This run uses the IHP SG13G2 PDK with a modified .lib file. The gates' delay, capacitance and power values were changed, so the results differ from those of the original IHP SG13G2. The other PDK files (.lef, .gds, wire RC) are unchanged.

==> src/rtl/frame_stream_gen.sv <==
// frame_stream_gen
// Pixel-stream source for the image-processing pipeline. Generates complete
// frames as a vsync/href/clken/24-bit RGB stream with programmable geometry
// and selectable test patterns. Every output is flop-driven.
//
// Ports:
//   clk          clock
//   reset_n      asynchronous active-low reset
//   en           run request, sampled only at frame boundaries
//   mode         0 colour bars, 1 gradient, 2 {y,x} counter, 3 solid
//   solid_rgb    colour for mode 3
//   stall        downstream backpressure; freezes generation while high
//   frame_vsync  high during the VSYNC lines (including their blanking)
//   frame_href   high during active pixels of active lines
//   frame_clken  pixel valid (href gated by the previously sampled stall)
//   frame_data   {R,G,B}; 0 when frame_clken is low
//   frame_done   one-cycle pulse after the last active pixel of a frame
//   busy         high in every state except IDLE
module frame_stream_gen #(
   parameter int unsigned H_ACTIVE    = 640,
   parameter int unsigned H_BLANK     = 160,
   parameter int unsigned V_ACTIVE    = 480,
   parameter int unsigned VSYNC_LINES = 2,
   parameter int unsigned V_BACK      = 8
) (
   input  logic        clk,
   input  logic        reset_n,
   input  logic        en,
   input  logic [1:0]  mode,
   input  logic [23:0] solid_rgb,
   input  logic        stall,
   output logic        frame_vsync,
   output logic        frame_href,
   output logic        frame_clken,
   output logic [23:0] frame_data,
   output logic        frame_done,
   output logic        busy
);

   localparam logic [11:0] PX_LAST = 12'(H_ACTIVE + H_BLANK - 1);
   localparam logic [11:0] LN_LAST = 12'(VSYNC_LINES + V_BACK + V_ACTIVE - 1);
   localparam logic [11:0] LN_VB0  = 12'(VSYNC_LINES);
   localparam logic [11:0] LN_ACT0 = 12'(VSYNC_LINES + V_BACK);
   localparam logic [11:0] H_ACT   = 12'(H_ACTIVE);
   localparam logic [11:0] X_LAST  = 12'(H_ACTIVE - 1);
   localparam logic [11:0] BAR_W   = 12'(H_ACTIVE / 8);

   typedef enum logic [1:0] {
      IDLE   = 2'd0,
      VSYNC  = 2'd1,
      VBACK  = 2'd2,
      ACTIVE = 2'd3
   } state_t;

   state_t      state_q, state_d;
   logic [11:0] ln_q, ln_d;
   logic [11:0] px_q, px_d;
   logic [1:0]  mode_q;
   logic [23:0] solid_q;
   logic        latch;
   logic        adv;

   logic        vsync_d, href_d, clken_d, done_d, busy_d;
   logic [23:0] data_d;
   logic        act_pix;
   logic [11:0] x, y;
   logic [2:0]  bar;
   logic [23:0] pattern;

   function automatic state_t line_state(input logic [11:0] l);
      if (l < LN_VB0)       return VSYNC;
      else if (l < LN_ACT0) return VBACK;
      else                  return ACTIVE;
   endfunction

   // Next position / state. Only a non-stalled cycle outside IDLE advances.
   always_comb begin
      state_d = state_q;
      ln_d    = ln_q;
      px_d    = px_q;
      latch   = 1'b0;
      adv     = 1'b0;
      if (state_q == IDLE) begin
         if (en) begin
            state_d = VSYNC;
            ln_d    = '0;
            px_d    = '0;
            latch   = 1'b1;
         end
      end else if (!stall) begin
         adv = 1'b1;
         if (px_q == PX_LAST) begin
            px_d = '0;
            if (ln_q == LN_LAST) begin
               ln_d = '0;
               if (en) begin
                  state_d = VSYNC;
                  latch   = 1'b1;
               end else begin
                  state_d = IDLE;
               end
            end else begin
               ln_d    = ln_q + 12'd1;
               state_d = line_state(ln_q + 12'd1);
            end
         end else begin
            px_d = px_q + 12'd1;
         end
      end
   end

   // Outputs are computed from the next position so that they appear on the
   // same edge as the counters. The shadow mode is safe to use directly: a
   // re-latch always lands in VSYNC where no pixel data is emitted.
   always_comb begin
      x   = px_d;
      y   = ln_d - LN_ACT0;
      bar = 3'(x / BAR_W);
      pattern = '0;
      case (mode_q)
         2'd0: begin
            case (bar)
               3'd0:    pattern = 24'hFFFFFF;
               3'd1:    pattern = 24'hFFFF00;
               3'd2:    pattern = 24'h00FFFF;
               3'd3:    pattern = 24'h00FF00;
               3'd4:    pattern = 24'hFF00FF;
               3'd5:    pattern = 24'hFF0000;
               3'd6:    pattern = 24'h0000FF;
               default: pattern = 24'h000000;
            endcase
         end
         2'd1:    pattern = {3{x[7:0]}};
         2'd2:    pattern = {y, x};
         default: pattern = solid_q;
      endcase

      act_pix = (state_d == ACTIVE) && (px_d < H_ACT);
      busy_d  = (state_d != IDLE);

      if ((state_q == IDLE) || !stall) begin
         vsync_d = (state_d == VSYNC);
         href_d  = act_pix;
         clken_d = act_pix;
         data_d  = act_pix ? pattern : '0;
         done_d  = adv && (ln_q == LN_LAST) && (px_q == X_LAST);
      end else begin
         vsync_d = frame_vsync;
         href_d  = frame_href;
         clken_d = 1'b0;
         data_d  = '0;
         done_d  = 1'b0;
      end
   end

   always_ff @(posedge clk or negedge reset_n) begin
      if (!reset_n) begin
         state_q     <= IDLE;
         ln_q        <= '0;
         px_q        <= '0;
         mode_q      <= '0;
         solid_q     <= '0;
         frame_vsync <= 1'b0;
         frame_href  <= 1'b0;
         frame_clken <= 1'b0;
         frame_data  <= '0;
         frame_done  <= 1'b0;
         busy        <= 1'b0;
      end else begin
         state_q     <= state_d;
         ln_q        <= ln_d;
         px_q        <= px_d;
         if (latch) begin
            mode_q  <= mode;
            solid_q <= solid_rgb;
         end
         frame_vsync <= vsync_d;
         frame_href  <= href_d;
         frame_clken <= clken_d;
         frame_data  <= data_d;
         frame_done  <= done_d;
         busy        <= busy_d;
      end
   end

endmodule

==> config.mk <==
export PLATFORM = ihp-sg13g2
export DESIGN_NAME = frame_stream_gen
export DESIGN_NICKNAME = d
export VERILOG_FILES = /design/src/rtl/frame_stream_gen.sv
export SDC_FILE = /design/constraint.sdc
export NUM_CORES = 1
export LEC_CHECK = 0
export BUFFER_PORTS_ARGS = -buffer_cell sg13g2_buf_4
export CAP_MARGIN = 20
export CORE_MARGIN = 22
export CORE_UTILIZATION = 30
export DETAILED_ROUTE_END_ITERATION = 6
export LIB_FILES = /design/modified/sg13g2_stdcell_typ_1p20V_25C.lib
export SLEW_MARGIN = 20
export SYNTH_ARGS = -nofsm -noshare
export SYNTH_HDL_FRONTEND = slang
export SYNTH_SLANG_ARGS = --single-unit
export TNS_END_PERCENT = 20
==> constraint.sdc <==
create_clock -name clk -period 4.2 [get_ports clk]
set_input_delay 0.42 -clock clk [delete_from_list [all_inputs] [get_ports clk]]
set_output_delay 0.42 -clock clk [all_outputs]
set_load 0.01 [all_outputs]
==> ihp-sg13g2_excerpts/config.mk <==
# Excerpt of ihp-sg13g2/config.mk
# A value set with ?= is a default, which the design's own settings replace.
export DONT_USE_CELLS += \
sg13g2_lgcp_1 \
sg13g2_sighold \
sg13g2_slgcp_1 \
sg13g2_dfrbp_2
export IO_PLACER_V ?= Metal2
export IO_PLACER_H ?= Metal3
export CORE_MARGIN ?= 17.5
export PLACE_DENSITY ?= 0.65
export MIN_ROUTING_LAYER    ?= Metal2
export MAX_ROUTING_LAYER    ?= Metal5
==> ihp-sg13g2_excerpts/tech.lef <==
# Excerpt of ihp-sg13g2/lef/sg13g2_tech.lef
LAYER Metal2
  TYPE ROUTING ;
  DIRECTION VERTICAL ;
  PITCH 0.48 ;
  WIDTH 0.20 ;
END Metal2
LAYER Metal3
  TYPE ROUTING ;
  DIRECTION HORIZONTAL ;
  PITCH 0.42 ;
  WIDTH 0.20 ;
END Metal3
LAYER Metal4
  TYPE ROUTING ;
  DIRECTION VERTICAL ;
  PITCH 0.48 ;
  WIDTH 0.20 ;
END Metal4
LAYER Metal5
  TYPE ROUTING ;
  DIRECTION HORIZONTAL ;
  PITCH 0.42 ;
  WIDTH 0.20 ;
END Metal5
# Excerpt of ihp-sg13g2/lef/sg13g2_stdcell.lef
SITE CoreSite
  CLASS CORE ;
  SIZE 0.48 BY 3.78 ;
END CoreSite
==> ihp-sg13g2_excerpts/setRC.tcl <==
# Excerpt of ihp-sg13g2/setRC.tcl
# kohm/um and pF/um, for estimates until the routed wires are extracted.
set_layer_rc -layer Metal2 -resistance 2.53519E-03 -capacitance 1.69121E-04
set_layer_rc -layer Metal3 -resistance 1.54329E-03 -capacitance 1.82832E-04
set_layer_rc -layer Metal4 -resistance 6.31424E-04 -capacitance 1.66454E-04
set_layer_rc -layer Metal5 -resistance 6.84051E-04 -capacitance 8.57431E-05
set_wire_rc -signal -resistance 2.07259E-03 -capacitance 1.73072E-04
set_wire_rc -clock -resistance 2.48603E-03 -capacitance 1.44812E-04
==> ihp-sg13g2_excerpts/modified/cells.lib <==
/* modified .lib: these are not the original PDK's values */
/* An excerpt, not the whole library; the values are the modified ones that the flow read. It holds,
   for a selection of cell families, the type with the most instances after synthesis of the first
   run. It also covers part of the worst setup path after synthesis of the first run. Delay tables
   are given for some arcs of that path, cut to the rows and columns near its slews and loads. Where
   several tables fit an arc's edges, the slowest sets its delay; tables that set no delay on this
   path are left out. Further tables are examples, with their first few index points only. Other
   cells, attributes and tables are omitted. */
/* /design/modified/sg13g2_stdcell_typ_1p20V_25C.lib (modified) */
library (sg13g2_stdcell_typ_1p20V_25C) {
  delay_model : table_lookup;
  capacitive_load_unit (1,pf);
  leakage_power_unit : "1pW";
  time_unit : "1ns";
  voltage_unit : "1V";
  nom_voltage : 1.2;
  power_lut_template (POWER_7x7ds1) {
    variable_1 : input_transition_time;
    variable_2 : total_output_net_capacitance;
  }
  lu_table_template (TIMING_DELAY_7x7ds1) {
    variable_1 : input_net_transition;
    variable_2 : total_output_net_capacitance;
  }
  power_lut_template (passive_POWER_7x1ds1) {
    variable_1 : input_transition_time;
  }
  cell (sg13g2_a21oi_1) {
    area : 9.072;
    cell_leakage_power : 45.7908;
    pin (Y) {
      direction : "output";
      function : "!((A1*A2)+B1)";
      internal_power () {
        related_pin : "B1";
        rise_power (POWER_7x7ds1) {
          index_1 ("0.0186, 0.0966, 0.174");
          index_2 ("0.001, 0.0234, 0.039");
          values ( \
            "0.00372608, 0.00446951, 0.00440093", \
            "0.00362731, 0.00405602, 0.00413582", \
            "0.00388318, 0.00392883, 0.00402769" \
          );
        }
      }
    }
    pin (A1) {
      direction : "input";
      capacitance : 0.00304406;
    }
    pin (A2) {
      direction : "input";
      capacitance : 0.00307998;
    }
    pin (B1) {
      direction : "input";
      capacitance : 0.00290707;
    }
  }
  cell (sg13g2_a221oi_1) {
    area : 14.5152;
    pin (Y) {
      direction : "output";
      function : "!((A1*A2)+(B1*B2)+C1)";
      timing () {
        related_pin : "B1";
        timing_sense : negative_unate;
        timing_type : combinational;
        when : "(A1 * !A2 * B2 * !C1)";
        cell_rise (TIMING_DELAY_7x7ds1) {
          index_1 ("0.0186, 0.0966, 0.174");
          index_2 ("0.001, 0.0234");
          values ( \
            "0.109751, 0.340667", \
            "0.140421, 0.374842", \
            "0.162824, 0.404705" \
          );
        }
      }
    }
    pin (A1) {
      direction : "input";
      capacitance : 0.00299622;
    }
    pin (A2) {
      direction : "input";
      capacitance : 0.00303249;
    }
    pin (B1) {
      direction : "input";
      capacitance : 0.00295378;
    }
    pin (B2) {
      direction : "input";
      capacitance : 0.0030508;
    }
    pin (C1) {
      direction : "input";
      capacitance : 0.00288446;
    }
  }
  cell (sg13g2_and2_1) {
    area : 9.072;
    cell_leakage_power : 72.9333;
    pin (X) {
      direction : "output";
      function : "(A*B)";
      timing () {
        related_pin : "A";
        timing_sense : positive_unate;
        timing_type : combinational;
        cell_rise (TIMING_DELAY_7x7ds1) {
          index_1 ("0.0186, 0.0966");
          index_2 ("0.001, 0.0234, 0.039");
          values ( \
            "0.0716013, 0.145889, 0.193088", \
            "0.106366, 0.181705, 0.228822" \
          );
        }
      }
    }
    pin (A) {
      direction : "input";
      capacitance : 0.00300022;
    }
    pin (B) {
      direction : "input";
      capacitance : 0.00299262;
    }
  }
  cell (sg13g2_buf_1) {
    area : 7.2576;
    cell_leakage_power : 66.1902;
    pin (X) {
      direction : "output";
      function : "A";
    }
    pin (A) {
      direction : "input";
      capacitance : 0.00264817;
    }
  }
  cell (sg13g2_buf_2) {
    area : 9.072;
    pin (X) {
      direction : "output";
      function : "A";
      timing () {
        related_pin : "A";
        timing_sense : positive_unate;
        timing_type : combinational;
        cell_rise (TIMING_DELAY_7x7ds1) {
          index_1 ("0.0966, 0.174, 0.3294");
          index_2 ("0.001, 0.0468");
          values ( \
            "0.129977, 0.228965", \
            "0.163649, 0.264696", \
            "0.212381, 0.319307" \
          );
        }
      }
    }
    pin (A) {
      direction : "input";
      capacitance : 0.00306453;
    }
  }
  cell (sg13g2_dfrbpq_1) {
    area : 48.9888;
    cell_leakage_power : 321.625;
    pin (Q) {
      direction : "output";
      function : "IQ";
      timing () {
        related_pin : "CLK";
        timing_sense : non_unate;
        timing_type : rising_edge;
        cell_rise (TIMING_DELAY_7x7ds1) {
          index_1 ("0.0186, 0.0966, 0.174");
          index_2 ("0.001, 0.0234");
          values ( \
            "0.309498, 0.438681", \
            "0.383888, 0.51421", \
            "0.434713, 0.564795" \
          );
        }
      }
    }
    pin (CLK) {
      direction : "input";
      capacitance : 0.00279738;
      internal_power () {
        rise_power (passive_POWER_7x1ds1) {
          index_1 ("0.0186, 0.0966, 0.174");
          values ( \
            "0.0178958, 0.01727, 0.0173128" \
          );
        }
      }
    }
    pin (D) {
      direction : "input";
      capacitance : 0.00143382;
    }
    pin (RESET_B) {
      direction : "input";
      capacitance : 0.00513753;
    }
    ff (IQ,IQN) {
      clear : "RESET_B'";
      clocked_on : "CLK";
      next_state : "D";
    }
  }
  cell (sg13g2_inv_1) {
    area : 5.4432;
    cell_leakage_power : 35.2818;
    pin (Y) {
      direction : "output";
      function : "!(A)";
      timing () {
        related_pin : "A";
        timing_sense : negative_unate;
        timing_type : combinational;
        cell_rise (TIMING_DELAY_7x7ds1) {
          index_1 ("0.0186, 0.0966, 0.174");
          index_2 ("0.001, 0.0234");
          values ( \
            "0.0300245, 0.123949", \
            "0.0581568, 0.185973", \
            "0.0722106, 0.235104" \
          );
        }
      }
    }
    pin (A) {
      direction : "input";
      capacitance : 0.00364166;
    }
  }
  cell (sg13g2_mux2_1) {
    area : 18.144;
    cell_leakage_power : 105.926;
    pin (X) {
      direction : "output";
      function : "(!S*A0)+(S*A1)";
      timing () {
        related_pin : "A0";
        timing_sense : positive_unate;
        timing_type : combinational;
        cell_rise (TIMING_DELAY_7x7ds1) {
          index_1 ("0.0186, 0.0966");
          index_2 ("0.001, 0.0234, 0.039");
          values ( \
            "0.126753, 0.240055, 0.311273", \
            "0.18373, 0.297566, 0.368939" \
          );
        }
      }
      internal_power () {
        related_pin : "S";
        rise_power (POWER_7x7ds1) {
          index_1 ("0.0186, 0.0966, 0.174");
          index_2 ("0.001, 0.0234, 0.039");
          values ( \
            "0.0153397, 0.015983, 0.0160294", \
            "0.0151854, 0.015796, 0.0158947", \
            "0.0151326, 0.0156236, 0.0157277" \
          );
        }
      }
    }
    pin (A0) {
      direction : "input";
      capacitance : 0.00266933;
    }
    pin (A1) {
      direction : "input";
      capacitance : 0.00276923;
    }
    pin (S) {
      direction : "input";
      capacitance : 0.0048483;
    }
  }
  cell (sg13g2_nand2_1) {
    area : 7.2576;
    cell_leakage_power : 39.8103;
    pin (Y) {
      direction : "output";
      function : "!(A*B)";
    }
    pin (A) {
      direction : "input";
      capacitance : 0.00415574;
    }
    pin (B) {
      direction : "input";
      capacitance : 0.00428849;
    }
  }
  cell (sg13g2_nand4_1) {
    area : 10.8864;
    pin (Y) {
      direction : "output";
      function : "!(A*B*C*D)";
      timing () {
        related_pin : "C";
        timing_sense : negative_unate;
        timing_type : combinational;
        cell_fall (TIMING_DELAY_7x7ds1) {
          index_1 ("0.0186, 0.0966");
          index_2 ("0.001, 0.0234");
          values ( \
            "0.115617, 0.375386", \
            "0.153066, 0.419169" \
          );
        }
      }
    }
    pin (A) {
      direction : "input";
      capacitance : 0.00413428;
    }
    pin (B) {
      direction : "input";
      capacitance : 0.00433489;
    }
    pin (C) {
      direction : "input";
      capacitance : 0.00436186;
    }
    pin (D) {
      direction : "input";
      capacitance : 0.00431905;
    }
  }
  cell (sg13g2_nor2_1) {
    area : 7.2576;
    cell_leakage_power : 56.388;
    pin (Y) {
      direction : "output";
      function : "!(A+B)";
    }
    pin (A) {
      direction : "input";
      capacitance : 0.00416573;
    }
    pin (B) {
      direction : "input";
      capacitance : 0.00399911;
    }
  }
  cell (sg13g2_nor3_1) {
    area : 9.072;
    pin (Y) {
      direction : "output";
      function : "!(A+B+C)";
      timing () {
        related_pin : "C";
        timing_sense : negative_unate;
        timing_type : combinational;
        cell_rise (TIMING_DELAY_7x7ds1) {
          index_1 ("0.174, 0.3294, 0.6408, 1.263");
          index_2 ("0.001, 0.0234");
          values ( \
            "0.119533, 0.391402", \
            "0.148093, 0.465572", \
            "0.189326, 0.586821", \
            "0.248117, 0.758447" \
          );
        }
      }
    }
    pin (A) {
      direction : "input";
      capacitance : 0.00412504;
    }
    pin (B) {
      direction : "input";
      capacitance : 0.0041405;
    }
    pin (C) {
      direction : "input";
      capacitance : 0.0039713;
    }
  }
  cell (sg13g2_o21ai_1) {
    area : 9.072;
    cell_leakage_power : 83.5824;
    pin (Y) {
      direction : "output";
      function : "!((A1+A2)*B1)";
      timing () {
        related_pin : "A1";
        timing_sense : negative_unate;
        timing_type : combinational;
        cell_rise (TIMING_DELAY_7x7ds1) {
          index_1 ("0.0186, 0.0966");
          index_2 ("0.001, 0.0234");
          values ( \
            "0.0935781, 0.313078", \
            "0.133488, 0.358445" \
          );
        }
      }
    }
    pin (A1) {
      direction : "input";
      capacitance : 0.00354013;
    }
    pin (A2) {
      direction : "input";
      capacitance : 0.00350763;
    }
    pin (B1) {
      direction : "input";
      capacitance : 0.00337011;
    }
  }
  cell (sg13g2_or2_1) {
    area : 9.072;
    cell_leakage_power : 52.8517;
    pin (X) {
      direction : "output";
      function : "(A+B)";
    }
    pin (A) {
      direction : "input";
      capacitance : 0.00234531;
    }
    pin (B) {
      direction : "input";
      capacitance : 0.00218226;
    }
  }
  cell (sg13g2_or3_1) {
    area : 12.7008;
    pin (X) {
      direction : "output";
      function : "(A+B+C)";
      timing () {
        related_pin : "C";
        timing_sense : positive_unate;
        timing_type : combinational;
        cell_fall (TIMING_DELAY_7x7ds1) {
          index_1 ("0.0966, 0.174");
          index_2 ("0.001, 0.0234, 0.039");
          values ( \
            "0.204892, 0.31418, 0.369432", \
            "0.238329, 0.349512, 0.405449" \
          );
        }
      }
    }
    pin (A) {
      direction : "input";
      capacitance : 0.00246452;
    }
    pin (B) {
      direction : "input";
      capacitance : 0.00240125;
    }
    pin (C) {
      direction : "input";
      capacitance : 0.00228293;
    }
  }
  cell (sg13g2_xnor2_1) {
    area : 14.5152;
    cell_leakage_power : 118.808;
    pin (Y) {
      direction : "output";
      function : "!(A^B)";
    }
    pin (A) {
      direction : "input";
      capacitance : 0.00758942;
    }
    pin (B) {
      direction : "input";
      capacitance : 0.00686922;
    }
  }
  cell (sg13g2_xor2_1) {
    area : 14.5152;
    pin (X) {
      direction : "output";
      function : "(A^B)";
      timing () {
        related_pin : "A";
        timing_sense : positive_unate;
        timing_type : combinational;
        when : "!B";
        cell_rise (TIMING_DELAY_7x7ds1) {
          index_1 ("0.174, 0.3294, 0.6408");
          index_2 ("0.001, 0.0234");
          values ( \
            "0.229813, 0.457704", \
            "0.292974, 0.519614", \
            "0.383245, 0.612831" \
          );
        }
      }
    }
    pin (A) {
      direction : "input";
      capacitance : 0.00775611;
    }
    pin (B) {
      direction : "input";
      capacitance : 0.00693307;
    }
  }
}
The following results are with the modified .lib, not the original.
Yosys cells after proc, flatten, opt, wreduce, memory -nomap -nowiden
Cells that the tools add are included.

Input port bits: 30. Word-level logic and storage cells: 70. Register bits after elaboration: 81. Output and inout port bits: 29.

Div/mod/pow operators: 1. Multiplexer cells: 30. Order comparisons: 3. Add/sub/neg operators: 3. Reductions and logical operators: 9. Equal/unequal tests: 13.

Operators with widths (number): $pmux W24 S7 (1); $mux W12 (9); $pmux W24 S3 (1); $mux W24 (2); $add A12 B1 Y12 const B (2); $eq A12 B10 Y1 const B (2); $div A12 B7 Y12 const B (1); $eq A12 B9 Y1 const B (1); $lt A12 B10 Y1 const B (1); $lt A12 B2 Y1 const B (1); $lt A12 B4 Y1 const B (1); $mux W2 (6); $sub A12 B4 Y12 const B (1); $mux W1 (11); $eq A3 B3 Y1 const B (3); $eq A3 B2 Y1 const B (2); $eq A2 B1 Y1 const B (2); $eq A2 B2 Y1 const B (2); $logic_not A2 Y1 (2); $eq A3 B1 Y1 const B (1); $logic_and A1 B1 Y1 (3); $logic_not A3 Y1 (1); $reduce_bool A2 Y1 (1); $logic_not A1 Y1 (1); $logic_or A1 B1 Y1 (1).

Logic depth before layout (Yosys ltp)
Gate-level depths: netlist of the first run.

Depth after elaboration: 12. Gate-level depth with buffers: 16.

Least setup slack after synthesis of the first run
No wires, ideal clock.

Path kind: register -> register. Start: register px_q[1]. End: register frame_data[23]. Cell stages (with the launch flop): 14. Arrival: 3.227 ns. Setup time: 0.249 ns. Slack: 0.724 ns. Clock period less this slack: 3.476 ns. Path buffers: 3. Path through: dfrbpq_1 nand3b_1 buf_4 nor4_2 a221oi_1 or3_1 buf_1 a221oi_1 buf_2 nand4_1 nor3_1 xor2_1 a21oi_1 a21oi_1.

Elaborated cells on any way between the ends: 28. Classes of those cells: add/sub (2); div (1); order compare (1); eq/ne (8); mux (14); reduce/logical (2).

RTL lines: from (decl) (line 57) `logic [11:0] px_q, px_d;`; from (signal assigned) (line 172) `px_q <= px_d;`; $eq A12 B10 Y1 (line 92) `if (px_q == PX_LAST) begin`; $mux W12 (line 92); $mux W12 (line 90) `end else if (!stall) begin`; $mux W12 (line 83) `if (state_q == IDLE) begin`; via ln_d[3] (line 56) `logic [11:0] ln_q, ln_d;`; $sub A12 B4 Y12 (line 117) `y = ln_d - LN_ACT0;`; $pmux W24 S3 (line 120) `case (mode_q)`; $mux W24 (line 145) `data_d = act_pix ? pattern : '0;`; $mux W24 (line 141) `if ((state_q == IDLE) || !stall) begin`; via data_d[23] (line 64) `logic [23:0] data_d;`; to (signal assigned) (line 180) `frame_data <= data_d;`; to (decl) (line 35) `output logic [23:0] frame_data,`.

The timed path passes the listed nets, and every way through them passes these cells. A chain may end at the register's enable or synchronous reset.

Final worst setup path of the first run
Start: register px_q[1]. End: register frame_data[16].

Word-level cells in the longest chain between the ends: 10. Elaborated cells on any way between the ends: 28. Classes of those cells: add/sub (2); div (1); order compare (1); eq/ne (8); mux (14); reduce/logical (2).

RTL lines: $add A12 B1 Y12 / $eq A12 B10 Y1 (equally long branches) (line 107, 92); $mux W12 (*) (line 92); $mux W12 (*) (line 90); $mux W12 (*) (line 83); via px_d[11] (line 57); $div A12 B7 Y12 (line 118) `bar = 3'(x / BAR_W);`; $eq A3 B3 Y1, or another cell as far along (line 122) `case (bar)`; $pmux W24 S7 (line 122); $pmux W24 S3 (line 120); $mux W24 (*) (line 145); $mux W24 (*) (line 141); via data_d[16] (line 64).

Mark *: on every way through the listed nets, which the timed path passes. The rest lies on a longest branch.

Cells and area after synthesis of the first run, for the excerpt's cell types
Instances and area: dfrbpq_1 (number 81, area 3968.1 um2); a21oi_1 (number 56, area 508.0 um2); o21ai_1 (number 45, area 408.2 um2); buf_1 (number 43, area 312.1 um2); nand2_1 (number 40, area 290.3 um2); inv_1 (number 33, area 179.6 um2); mux2_1 (number 31, area 562.5 um2); nor2_1 (number 31, area 225.0 um2); and2_1 (number 24, area 217.7 um2); a221oi_1 (number 23, area 333.8 um2); nor3_1 (number 19, area 172.4 um2); nand4_1 (number 14, area 152.4 um2); xnor2_1 (number 12, area 174.2 um2); buf_2 (number 11, area 99.8 um2); or2_1 (number 6, area 54.4 um2); or3_1 (number 5, area 63.5 um2); xor2_1 (number 4, area 58.1 um2); other types (17) (number 113, area 1265.6 um2); all cells (number 591, area 9045.7 um2).

Slew, load and delay along the worst setup path after synthesis of the first run
No wires, ideal clock.

Path kind: register -> register. Clock arrival at the launching flip-flop: 0.0000 ns.

Arcs: dfrbpq_1 (timing arc CLK -> Q, transitions rise -> rise, slew at the input 0.0000 ns, output load 0.0208 pF, cell delay 0.4056 ns, output arrival 0.4056 ns); nand3b_1 (timing arc C -> Y, transitions rise -> fall, slew at the input 0.1842 ns, output load 0.0042 pF, cell delay 0.1824 ns, output arrival 0.5879 ns); buf_4 (timing arc A -> X, transitions fall -> fall, slew at the input 0.1088 ns, output load 0.0329 pF, cell delay 0.1756 ns, output arrival 0.7635 ns); nor4_2 (timing arc C -> Y, transitions fall -> rise, slew at the input 0.0587 ns, output load 0.0426 pF, cell delay 0.4394 ns, output arrival 1.2029 ns); a221oi_1 (timing arc B1 -> Y, transitions rise -> fall, slew at the input 0.5144 ns, output load 0.0022 pF, cell delay 0.1818 ns, output arrival 1.3847 ns); or3_1 (timing arc C -> X, transitions fall -> fall, slew at the input 0.1588 ns, output load 0.0026 pF, cell delay 0.2397 ns, output arrival 1.6244 ns); buf_1 (timing arc A -> X, transitions fall -> fall, slew at the input 0.0515 ns, output load 0.0162 pF, cell delay 0.1450 ns, output arrival 1.7694 ns); a221oi_1 (timing arc B1 -> Y, transitions fall -> rise, slew at the input 0.0823 ns, output load 0.0031 pF, cell delay 0.1569 ns, output arrival 1.9263 ns); buf_2 (timing arc A -> X, transitions rise -> rise, slew at the input 0.1284 ns, output load 0.0188 pF, cell delay 0.1825 ns, output arrival 2.1088 ns); nand4_1 (timing arc C -> Y, transitions rise -> fall, slew at the input 0.0738 ns, output load 0.0173 pF, cell delay 0.3348 ns, output arrival 2.4436 ns); nor3_1 (timing arc C -> Y, transitions fall -> rise, slew at the input 0.3470 ns, output load 0.0111 pF, cell delay 0.2959 ns, output arrival 2.7394 ns); xor2_1 (timing arc A -> X, transitions rise -> rise, slew at the input 0.2715 ns, output load 0.0031 pF, cell delay 0.2910 ns, output arrival 3.0304 ns); a21oi_1 (timing arc A2 -> Y, transitions rise -> fall, slew at the input 0.1351 ns, output load 0.0030 pF, cell delay 0.1057 ns, output arrival 3.1362 ns); a21oi_1 (timing arc A2 -> Y, transitions fall -> rise, slew at the input 0.0779 ns, output load 0.0014 pF, cell delay 0.0908 ns, output arrival 3.2269 ns).

Arrival: 3.2269 ns. Required time: 3.9510 ns. Slack: 0.7240 ns.

The following results are with the modified .lib, not the original.
==> impl_metrics.py, run 1 <==
metrics = {
    "status": {
        "run_status": "complete, but fails checks",
        "failed_checks": "fanout limit",
    },
    "clock_network": {
        "clk_latency_ns": 0.47,
        "htreeDepth": 4,
        "cts_root_buf": "sg13g2_buf_8",
        "cts_made_buffers": 17,
        "cts.path.max_buffers": 2,
        "cts_tree": "built",
        "cts.sinks": 81,
        "clock_pin_slew_of_the_registers_on_the_worst_case_setup_and_hold_paths_ns": 0.05,
    },
    "synth": {
        "synth_sequential_area_ratio_pct": 43.9,
        "number_of_distinct_library_cells_after_synthesis": 34,
        "synth_top_cell_area_share_pct": 43.9,
        "yosys.cell_count.top_type": "sg13g2_dfrbpq_1",
        "synth.top_cells.by_count": "sg13g2_dfrbpq_1 (81), sg13g2_a21oi_1 (56), sg13g2_o21ai_1 (45)",
        "synth_area_leader_cell": "sg13g2_dfrbpq_1",
        "synth_fp_nets": 621,
        "synthesis.yosys.warnings": 1,
        "ys_top_cells_by_area": "sg13g2_dfrbpq_1 (44%), sg13g2_mux2_1 (6.2%), sg13g2_a21oi_1 (5.6%)",
        "post_syn_instances": 591,
        "syn_area_per_cell_um2": 15.3,
        "synth-seq-cells": 81,
        "synth.cell_area_mm2": 0.00905,
        "most_frequently_used_flop_master_after_synthesis": "sg13g2_dfrbpq_1",
    },
    "power": {
        "totalPowerFinal_mw": 3.61,
        "max-vdd-ir-drop_mv": 9.77,
        "power.density_cell_area_mw_per_mm2": 329,
        "total_leakage_power_nw": 527,
    },
    "grt": {
        "antenna_found_initial": 0,
        "number_of_global_route_vias_before_repair": 4654,
        "globalRouteOverflowTotal": 0,
        "grt_max_degree": 17,
        "track_usage_pct": 5.62,
        "grt_pass1_wl_um": 30600,
    },
    "sta": {
        "finClkSkew_ns": 0.0159,
        "timing.fmax_mhz": 256,
        "finalCritPeriodShare_pct": 93.1,
        "setup-tns-final_ns": 0,
        "relSlewSlack_pct": 77.4,
        "max_fanout_violation_count": 1,
        "setup_repair_after_global_routing_missed_its_margin": "false",
        "setup-violations-final": 0,
        "timing_hold_violations_final": 0,
        "worst-slew-pin-transition_ns": 0.566,
        "slew_viol_final": 0,
        "period_minus_ws_final_ns": 3.91,
    },
    "floorplan": {
        "placeableCoreArea_mm2": 0.0295,
        "boundaryPins": 59,
        "die_height_um": 218,
        "tap_cells": 0,
        "dieArea_mm2": 0.0474,
        "num_rows": 45,
        "x_dimension_of_the_die_um": 218,
        "floorplan.initialDensity_pct": 30.7,
    },
    "detailed_routing": {
        "count_of_nets_left_with_antenna_violations_after_detail_routing": 0,
        "wl_per_cell_um": 28.0,
        "route.detailed.vias_per_inst": 6.65,
        "drc_errors": 0,
        "drt-initial-drc-count": 283,
        "metal2_length_um": 9690,
        "via_count": 4714,
        "routed_wl_um": 19800,
        "metal4WireLength_um": 770,
        "metal3WireLength_um": 9380,
        "detailedRoute.firstPassIterationCount": 5,
    },
    "setup_path": {
        "critical_path_endpoint_category": "register",
        "worst-setup-path-type": "register to register",
        "worstReg2RegStart": "px_q[1]",
        "cp-start-kind": "register",
        "worst-path-max-fanout": 8,
        "cp-startpoint": "px_q[1]",
        "critPathRequiredTime_ns": 4.40,
        "ff2ff_setup_slack_ns": 0.29,
        "crit_arrival_ns": 4.11,
    },
    "final_layout": {
        "fin_nets": 726,
        "area_growth_syn_to_layout_pct": 21.1,
        "stdcell_count": 709,
        "multi_input_area_mm2": 0.00443,
        "fillerInstances": 1874,
        "antenna-diode-count": 0,
        "drive_above_1_share_pct": 14.8,
        "area_used_by_sequential_logic_in_the_layout_mm2": 0.00397,
    },
    "place": {
        "gp_routability_congestion": 0.512,
        "dpl.cell_count": 665,
        "dpl.hpwl_um": 15700,
        "buffer_ports.inserted": 58,
    },
    "min_path": {
        "hold_path_startpoint": "solid_rgb[4]",
        "hold_path_class": "input pin to register",
    },
    "run": {
        "drv.max_cap_violation_count": 0,
    },
}
cell type report:
cell class | count | area share (%)
multi-input cells | 419 | 40.5
clock buffers | 32 | 8.08
inverters | 34 | 1.72
flip-flops and latches | 81 | 36.2
repair buffers | 143 | 13.5
metrics by stage:
step                      hold WS (ns)  area [um^2]  setup slack, ns  util, %
after floorplan                  0.546         9050            0.724        -
after global placement           0.574         9950           0.0377     33.8
after detailed placement         0.579         9950           0.0404     33.8
after CTS                        0.236        10800          0.00605     36.8
after global routing             0.206        11000           0.0421     37.2
final                            0.262        11000            0.290     37.2
power by group:
part | internal, mW | switching [mW] | total [mW]
combinational | 0.251 | 0.233 | 0.483
clock | 0.872 | 0.274 | 1.15
sequential | 1.92 | 0.0578 | 1.98
cell families (layout without fill, tap and decap cells):
group	count (synthesis)	after routing	synth area share, %
and+or+nand+nor	211	211	21.6
DFF	81	81	43.9
muxes	31	31	6.22
AOI/OAI and AO/OA	161	161	18.6
xor gates and xnor gates	16	16	2.57
buffers and inverters	91	209	7.20
sequential cells by signal, summed over array words and instances, names as in the netlist:
signal / count
solid_q: 24
frame_href: 1
busy: 1
ln_q: 12
state_q: 2
frame_done: 1
frame_clken: 1
frame_data: 24
px_q: 12
mode_q: 2
frame_vsync: 1
final timing paths:
check,to,cells after the start
setup reg to reg,frame_data[16],13
max in group asynchronous,px_q[1],4
hold reg to reg,frame_href,1
setup / recovery,frame_data[16],13
hold / removal,solid_q[4],2
min in group asynchronous,solid_q[17],1
placed cells by master (no fill, tap or decap), types with 3 or more instances in the layout:
| master | n |
|---|---|
| sg13g2_dfrbpq_1 | 81 |
| sg13g2_buf_1 | 79 |
| sg13g2_buf_4 | 59 |
| sg13g2_a21oi_1 | 56 |
| sg13g2_o21ai_1 | 45 |
| sg13g2_nand2_1 | 39 |
| sg13g2_inv_1 | 32 |
| sg13g2_mux2_1 | 31 |
| sg13g2_nor2_1 | 30 |
| sg13g2_nand3_1 | 24 |
| sg13g2_and2_1 | 24 |
| sg13g2_a22oi_1 | 23 |
| sg13g2_a221oi_1 | 23 |
| sg13g2_buf_2 | 20 |
| sg13g2_nor3_1 | 19 |
| sg13g2_buf_16 | 16 |
| sg13g2_nand4_1 | 14 |
| sg13g2_a21o_1 | 13 |
| sg13g2_xnor2_1 | 12 |
| sg13g2_nand2b_1 | 10 |
| sg13g2_nor2b_1 | 7 |
| sg13g2_or2_1 | 6 |
| sg13g2_nor4_1 | 6 |
| sg13g2_and3_1 | 6 |
| sg13g2_nand3b_1 | 5 |
| sg13g2_or4_1 | 5 |
| sg13g2_and4_1 | 5 |
| sg13g2_or3_1 | 5 |
| sg13g2_xor2_1 | 4 |
| sg13g2_nor2_2 | 3 |
critical path, cell delays in order, from the launching register on:
cell and delay [ns]:
sg13g2_dfrbpq_1 0.49, sg13g2_nand3b_1 0.22, sg13g2_buf_4 0.19, sg13g2_or4_1 0.43, sg13g2_o21ai_1 0.30, sg13g2_and2_1 0.24, sg13g2_inv_1 0.17, sg13g2_xnor2_1 0.27
sg13g2_o21ai_1 0.20, sg13g2_nand4_1 0.37, sg13g2_nand2_1 0.17, sg13g2_o21ai_1 0.21, sg13g2_buf_1 0.26, sg13g2_a21oi_1 0.13
what timing repair did:
item,CTS,global route
gates resized for setup,0,3
endpoints found under the setup margin,0,16
setup buffers,0,12
hold buffers,0,0
per-layer routing:
| layer | global-route usage (%) | share of wire (%) | vias to the layer above |
|---|---|---|---|
| Metal5 | 0 | 0 | - |
| Metal3 | 9.38 | 47 | 148 |
| Metal1 | - | - | 2387 |
| Metal4 | 0 | 3.9 | 0 |
| Metal2 | 13.5 | 49 | 2179 |
No activity file was read; power rests on OpenSTA's default activity.
==> run 2, diff against run 1 <==
Settings changed: CTS_BUF_LIST set to sg13g2_buf_2 sg13g2_buf_4 sg13g2_buf_8.
The following results are with the modified .lib, not the original.
==> impl_metrics.py, run 2 (synthesis results as in run 1) <==
metrics = {
    "power": {
        "power.combinational.fraction_pct": 15.3,
        "power.density_cell_area_mw_per_mm2": 299,
        "seqPwrFrac_pct": 62.5,
        "max-vdd-ir-drop_mv": 8.68,
        "swShare_pct": 16.0,
        "total_leakage_power_nw": 530,
        "cell_internal_pwr_mw": 2.66,
        "switchingPower_uw": 508,
        "power.share.clock_pct": 22.3,
    },
    "floorplan": {
        "num_rows": 45,
        "floorplan.initialDensity_pct": 30.7,
        "die_height_um": 218,
        "placeableCoreArea_mm2": 0.0295,
        "dieArea_mm2": 0.0474,
        "x_dimension_of_the_die_um": 218,
        "boundaryPins": 59,
        "tap_cells": 0,
    },
    "clock_network": {
        "cts.path.max_buffers": 2,
        "cts-hold-fix-buffers": 0,
        "cts_tree": "built",
        "htreeDepth": 4,
        "clock_pin_slew_of_the_registers_on_the_worst_case_setup_and_hold_paths_ns": 0.05,
        "cts_root_buf": "sg13g2_buf_8",
        "cts_made_buffers": 17,
        "cts.sinks": 81,
        "clk_latency_ns": 0.36,
    },
    "sta": {
        "max_fanout_violation_count": 1,
        "finClkSkew_ns": 0.00911,
        "fin_ws_ns": 0.328,
        "relSlewSlack_pct": 78.3,
        "timing.fmax_mhz": 258,
        "setup_repair_after_global_routing_missed_its_margin": "false",
        "slew_viol_final": 0,
        "finalCritPeriodShare_pct": 92.2,
        "period_minus_ws_final_ns": 3.87,
        "setup-tns-final_ns": 0,
        "setup-violations-final": 0,
        "timing_hold_violations_final": 0,
        "worst-slew-pin-transition_ns": 0.545,
    },
    "grt": {
        "antenna_found_initial": 0,
        "track_usage_pct": 5.55,
        "grt_max_degree": 17,
        "number_of_global_route_vias_before_repair": 4622,
        "grt_pass1_wl_um": 30400,
        "globalRouteOverflowTotal": 0,
    },
    "final_layout": {
        "drive_above_1_share_pct": 14.7,
        "antenna-diode-count": 0,
        "stdcell_count": 706,
        "fin_nets": 723,
        "biggest_registers_after_layout": "frame_data: 24 flops, solid_q: 24 flops",
        "fillerInstances": 1900,
        "layout.cells.most_common": "sg13g2_dfrbpq_1",
        "mostFrequentLayoutCells": "sg13g2_dfrbpq_1 (81), sg13g2_buf_1 (77), sg13g2_buf_4 (60), sg13g2_a21oi_1 (56), sg13g2_o21ai_1 (45)",
        "area_growth_syn_to_layout_pct": 17.0,
    },
    "setup_path": {
        "reg2reg_to": "frame_data[0]",
        "critPathRequiredTime_ns": 4.25,
        "worst-setup-path-type": "register to register",
        "crit_arrival_ns": 3.93,
        "ff2ff_setup_slack_ns": 0.33,
        "cp-start-kind": "register",
        "worstReg2RegStart": "px_q[1]",
        "critical_path_endpoint_category": "register",
        "r2r.worst_path.cells": 13,
        "worst-path-max-fanout": 8,
    },
    "detailed_routing": {
        "wl_per_cell_um": 27.8,
        "detailedRoute.firstPassIterationCount": 4,
        "count_of_nets_left_with_antenna_violations_after_detail_routing": 0,
        "drt-initial-drc-count": 271,
        "drc_errors": 0,
        "route.detailed.vias_per_inst": 6.54,
        "via_count": 4614,
        "routed_wl_um": 19700,
    },
    "min_path": {
        "hold_path_startpoint": "solid_rgb[7]",
        "hold_path_class": "input pin to register",
        "whs_endpoint": "solid_q[7]",
        "min_path_cells": 2,
    },
    "place": {
        "dp_worst_setup_slack_ns": 0.0404,
        "dpl.cell_count": 665,
        "dpl.hpwl_um": 15700,
        "buffer_ports.inserted": 58,
        "gp_routability_congestion": 0.512,
    },
    "status": {
        "failed_checks": "fanout limit",
        "run_status": "complete, but fails checks",
    },
    "run": {
        "drv.max_cap_violation_count": 0,
    },
}
## run 2: worst max path at each step
stage,from,end,slack [ns],depth (start not counted)
2_1_floorplan,px_q[1],frame_data[23],0.72,13
3_3_place_gp,stall,frame_data[4],0.04,12
3_5_place_dp,stall,frame_data[0],0.04,12
4_1_cts,px_q[1],frame_data[0],0.001,11
5_1_grt,state_q[0],frame_data[16],0.06,15
6_report,px_q[1],frame_data[0],0.33,13
## run 2: power groups by stage
stage	Combinational [mW]	Clock (mW)	Sequential, mW
finish	0.483	0.705	1.98
global route	0.522	0.744	1.99
CTS	0.478	0.715	1.98
detailed placement	0.477	0	2.00
global placement	0.476	0	2.00
floorplan	0.360	0	1.98
## run 2: layout make-up
| class | instances | area [um^2] | share of cell area (%) |
|---|---|---|---|
| clock buffer | 32 | 537 | 5.07 |
| timing repair buffer | 140 | 1460 | 13.8 |
| multi-input combinational | 419 | 4430 | 41.9 |
| inverter | 34 | 189 | 1.78 |
| sequential | 81 | 3970 | 37.5 |
## run 2: per-layer routing
layer   global-route usage (%)  wire, um
Metal2                    13.3      9850
Metal3                    9.35      9250
Metal4                       0       550
Metal5                       0        17
## run 2: timing repair
action | CTS | global route
endpoints found under the setup margin | 0 | 17
gates resized for setup | 0 | 3
setup buffers | 0 | 9
## run 2: metrics by stage
step	util, %	cell area, um^2	power [mW]	hold WS [ns]
final	35.9	10600	3.17	0.379
after global routing	35.9	10600	3.25	0.342
after global placement	33.8	9950	2.48	0.574
after detailed placement	33.8	9950	2.48	0.579
after floorplan	-	9050	2.34	0.546
after CTS	35.6	10500	3.17	0.351
## run 2: worst max-delay path, cell delays in order, from the launching register on
cell and delay (ns):
sg13g2_dfrbpq_1 0.49, sg13g2_nand3b_1 0.22, sg13g2_buf_4 0.19, sg13g2_or4_1 0.41, sg13g2_o21ai_1 0.29, sg13g2_and2_1 0.23
sg13g2_inv_1 0.18, sg13g2_nor4_1 0.35, sg13g2_nand3_1 0.20, sg13g2_buf_2 0.20, sg13g2_buf_1 0.25, sg13g2_a21oi_2 0.28
sg13g2_a21oi_1 0.14, sg13g2_a221oi_1 0.13
==> run 3, diff against run 2 <==
Clock period 4.2 ns to 4.4 ns, I/O delays scaled along.
The following results are with the modified .lib, not the original.
==> impl_metrics.py, run 3 (synthesis results as in run 1) <==
metrics = {
    "sta": {
        "finClkSkew_ns": 0.0254,
        "setup-violations-final": 0,
        "worst-slew-pin-transition_ns": 0.615,
        "finalCritPeriodShare_pct": 97.2,
        "setup-tns-final_ns": 0,
        "period_minus_ws_final_ns": 4.28,
        "timing.fmax_mhz": 234,
        "finalHoldWorstSlack_ns": 0.384,
        "relSlewSlack_pct": 75.5,
        "max_fanout_violation_count": 1,
        "slew_viol_final": 0,
        "setup_repair_after_global_routing_missed_its_margin": "false",
        "timing_hold_violations_final": 0,
    },
    "clock_network": {
        "htreeDepth": 4,
        "cts-hold-fix-buffers": 0,
        "cts_tree": "built",
        "clk_latency_ns": 0.37,
        "clock_pin_slew_of_the_registers_on_the_worst_case_setup_and_hold_paths_ns": 0.05,
        "cts.path.max_buffers": 2,
        "cts_root_buf": "sg13g2_buf_8",
        "cts_made_buffers": 17,
        "postCtsResizedCells": 0,
        "cts.sinks": 81,
    },
    "detailed_routing": {
        "detailedRoute.firstPassIterationCount": 5,
        "route.detailed.vias_per_inst": 6.56,
        "metal4WireLength_um": 661,
        "routed_wl_um": 19400,
        "metal2_length_um": 9380,
        "wl_per_cell_um": 27.7,
        "count_of_nets_left_with_antenna_violations_after_detail_routing": 0,
        "drc_errors": 0,
        "via_count": 4602,
        "metal3WireLength_um": 9360,
        "drt-initial-drc-count": 278,
    },
    "final_layout": {
        "antenna-diode-count": 0,
        "fin_nets": 718,
        "drive_above_1_share_pct": 14.0,
        "layout.cells.most_common": "sg13g2_dfrbpq_1",
        "area_growth_syn_to_layout_pct": 16.4,
        "biggest_registers_after_layout": "frame_data: 24 flops, solid_q: 24 flops",
        "mostFrequentLayoutCells": "sg13g2_dfrbpq_1 (81), sg13g2_buf_1 (75), sg13g2_buf_4 (59), sg13g2_a21oi_1 (56), sg13g2_o21ai_1 (45)",
        "fin_area_mm2": 0.0105,
        "stdcell_count": 701,
    },
    "power": {
        "power.combinational.fraction_pct": 15.1,
        "power.density_cell_area_mw_per_mm2": 286,
        "max-vdd-ir-drop_mv": 4.79,
        "total_leakage_power_nw": 530,
        "totalPowerFinal_mw": 3.01,
        "switchingPower_uw": 481,
        "power.share.clock_pct": 22.4,
        "cell_internal_pwr_mw": 2.53,
        "swShare_pct": 16.0,
        "seqPwrFrac_pct": 62.6,
    },
    "setup_path": {
        "worst-setup-path-type": "register to register",
        "cpPeakStageDelay_ns": 0.52,
        "critPathRequiredTime_ns": 4.50,
        "crit_arrival_ns": 4.38,
        "cp-start-kind": "register",
        "critical-path-top-delay-family": "simple AND/OR/NAND/NOR gates",
        "r2r.worst_path.cells": 13,
        "critical_path_buf_inv_count": 3,
        "worst_path_max_delay_cell": "sg13g2_nand3b_1",
        "ff2ff_setup_slack_ns": 0.12,
        "critical_path_endpoint_category": "register",
        "worst-path-max-fanout": 8,
        "reg2reg_to": "frame_data[20]",
        "worstReg2RegStart": "px_q[1]",
        "crit_chain": "nand3b_1 -> buf_1 -> or4_1 -> mux2_1 -> nor2_1 -> inv_1 -> a221oi_1 -> a221oi_1 -> or3_1 -> nand2_1 -> o21ai_1 -> buf_1 -> a21oi_1",
    },
    "grt": {
        "track_usage_pct": 5.56,
        "antenna_found_initial": 0,
        "number_of_global_route_vias_before_repair": 4636,
        "grt_pass1_wl_um": 30200,
        "globalRouteOverflowTotal": 0,
        "grt_max_degree": 17,
    },
    "min_path": {
        "hold_path_startpoint": "solid_rgb[17]",
        "min_path_cells": 2,
        "whs_endpoint": "solid_q[17]",
        "hold_path_class": "input pin to register",
    },
    "floorplan": {
        "tap_cells": 0,
        "num_rows": 45,
        "boundaryPins": 59,
        "die_height_um": 218,
        "x_dimension_of_the_die_um": 218,
        "placeableCoreArea_mm2": 0.0295,
        "dieArea_mm2": 0.0474,
        "floorplan.initialDensity_pct": 30.7,
    },
    "status": {
        "run_status": "complete, but fails checks",
        "failed_checks": "fanout limit",
    },
    "place": {
        "gp_routability_congestion": 0.513,
        "dpl.cell_count": 667,
        "buffer_ports.inserted": 58,
        "dpl_cell_area_mm2": 0.00997,
        "dpl.hpwl_um": 15500,
    },
    "run": {
        "drv.max_cap_violation_count": 0,
    },
}
run 3: cell count changes in the layout (fill, tap and decap cells not counted):
cell / previous run / this run
sg13g2_buf_1: 77 / 75
sg13g2_buf_2: 18 / 16
sg13g2_buf_4: 60 / 59
sg13g2_inv_1: 32 / 33
sg13g2_inv_2: 2 / 1
sg13g2_nand2_1: 39 / 40
sg13g2_nand2_2: 2 / 1
sg13g2_nor2_1: 30 / 31
sg13g2_nor2_2: 3 / 2
run 3: metal layers:
layer	vias up	GRT usage, %	share of wire (%)
Metal1	2371	-	-
Metal2	2098	13.1	48
Metal3	131	9.50	48
Metal4	2	0.0558	3.4
Metal5	-	0	0.062
run 3: layout make-up:
type	count	area, um^2
fillers	1912	18900
flip-flops and latches	81	3970
multi-input cells	419	4430
inverters	34	187
repair buffers	135	1410
clock buffers	32	537
run 3: timing repair:
item | in CTS | in global routing
setup buffers | 0 | 2
endpoints found under the setup margin | 0 | 14
hold endpoints to repair | 0 | 0
run 3: how the worst max path moves through the flow:
stage                     depth (start not counted)  startpoint              to  slack [ns]
after floorplan                                  13     px_q[1]  frame_data[23]        0.92
after global placement                           13       stall   frame_data[4]        0.15
after detailed placement                         13       stall   frame_data[6]        0.08
after CTS                                        12     px_q[0]   frame_data[4]        0.05
after global routing                             13     px_q[1]   frame_data[3]       0.003
final                                            13     px_q[1]  frame_data[20]        0.12
run 3: stage by stage:
step	utilization, %	setup WS, ns
finish	35.7	0.124
global route	35.7	0.00253
CTS	35.6	0.0498
detailed placement	33.8	0.0800
global placement	33.8	0.145
floorplan	-	0.924
run 3: power by group through the flow:
stage | clock network, mW | registers, mW | logic, mW
detailed placement | 0 | 1.91 | 0.450
CTS | 0.687 | 1.89 | 0.453
global route | 0.720 | 1.89 | 0.496
floorplan | 0 | 1.89 | 0.343
finish | 0.674 | 1.88 | 0.454
global placement | 0 | 1.91 | 0.453
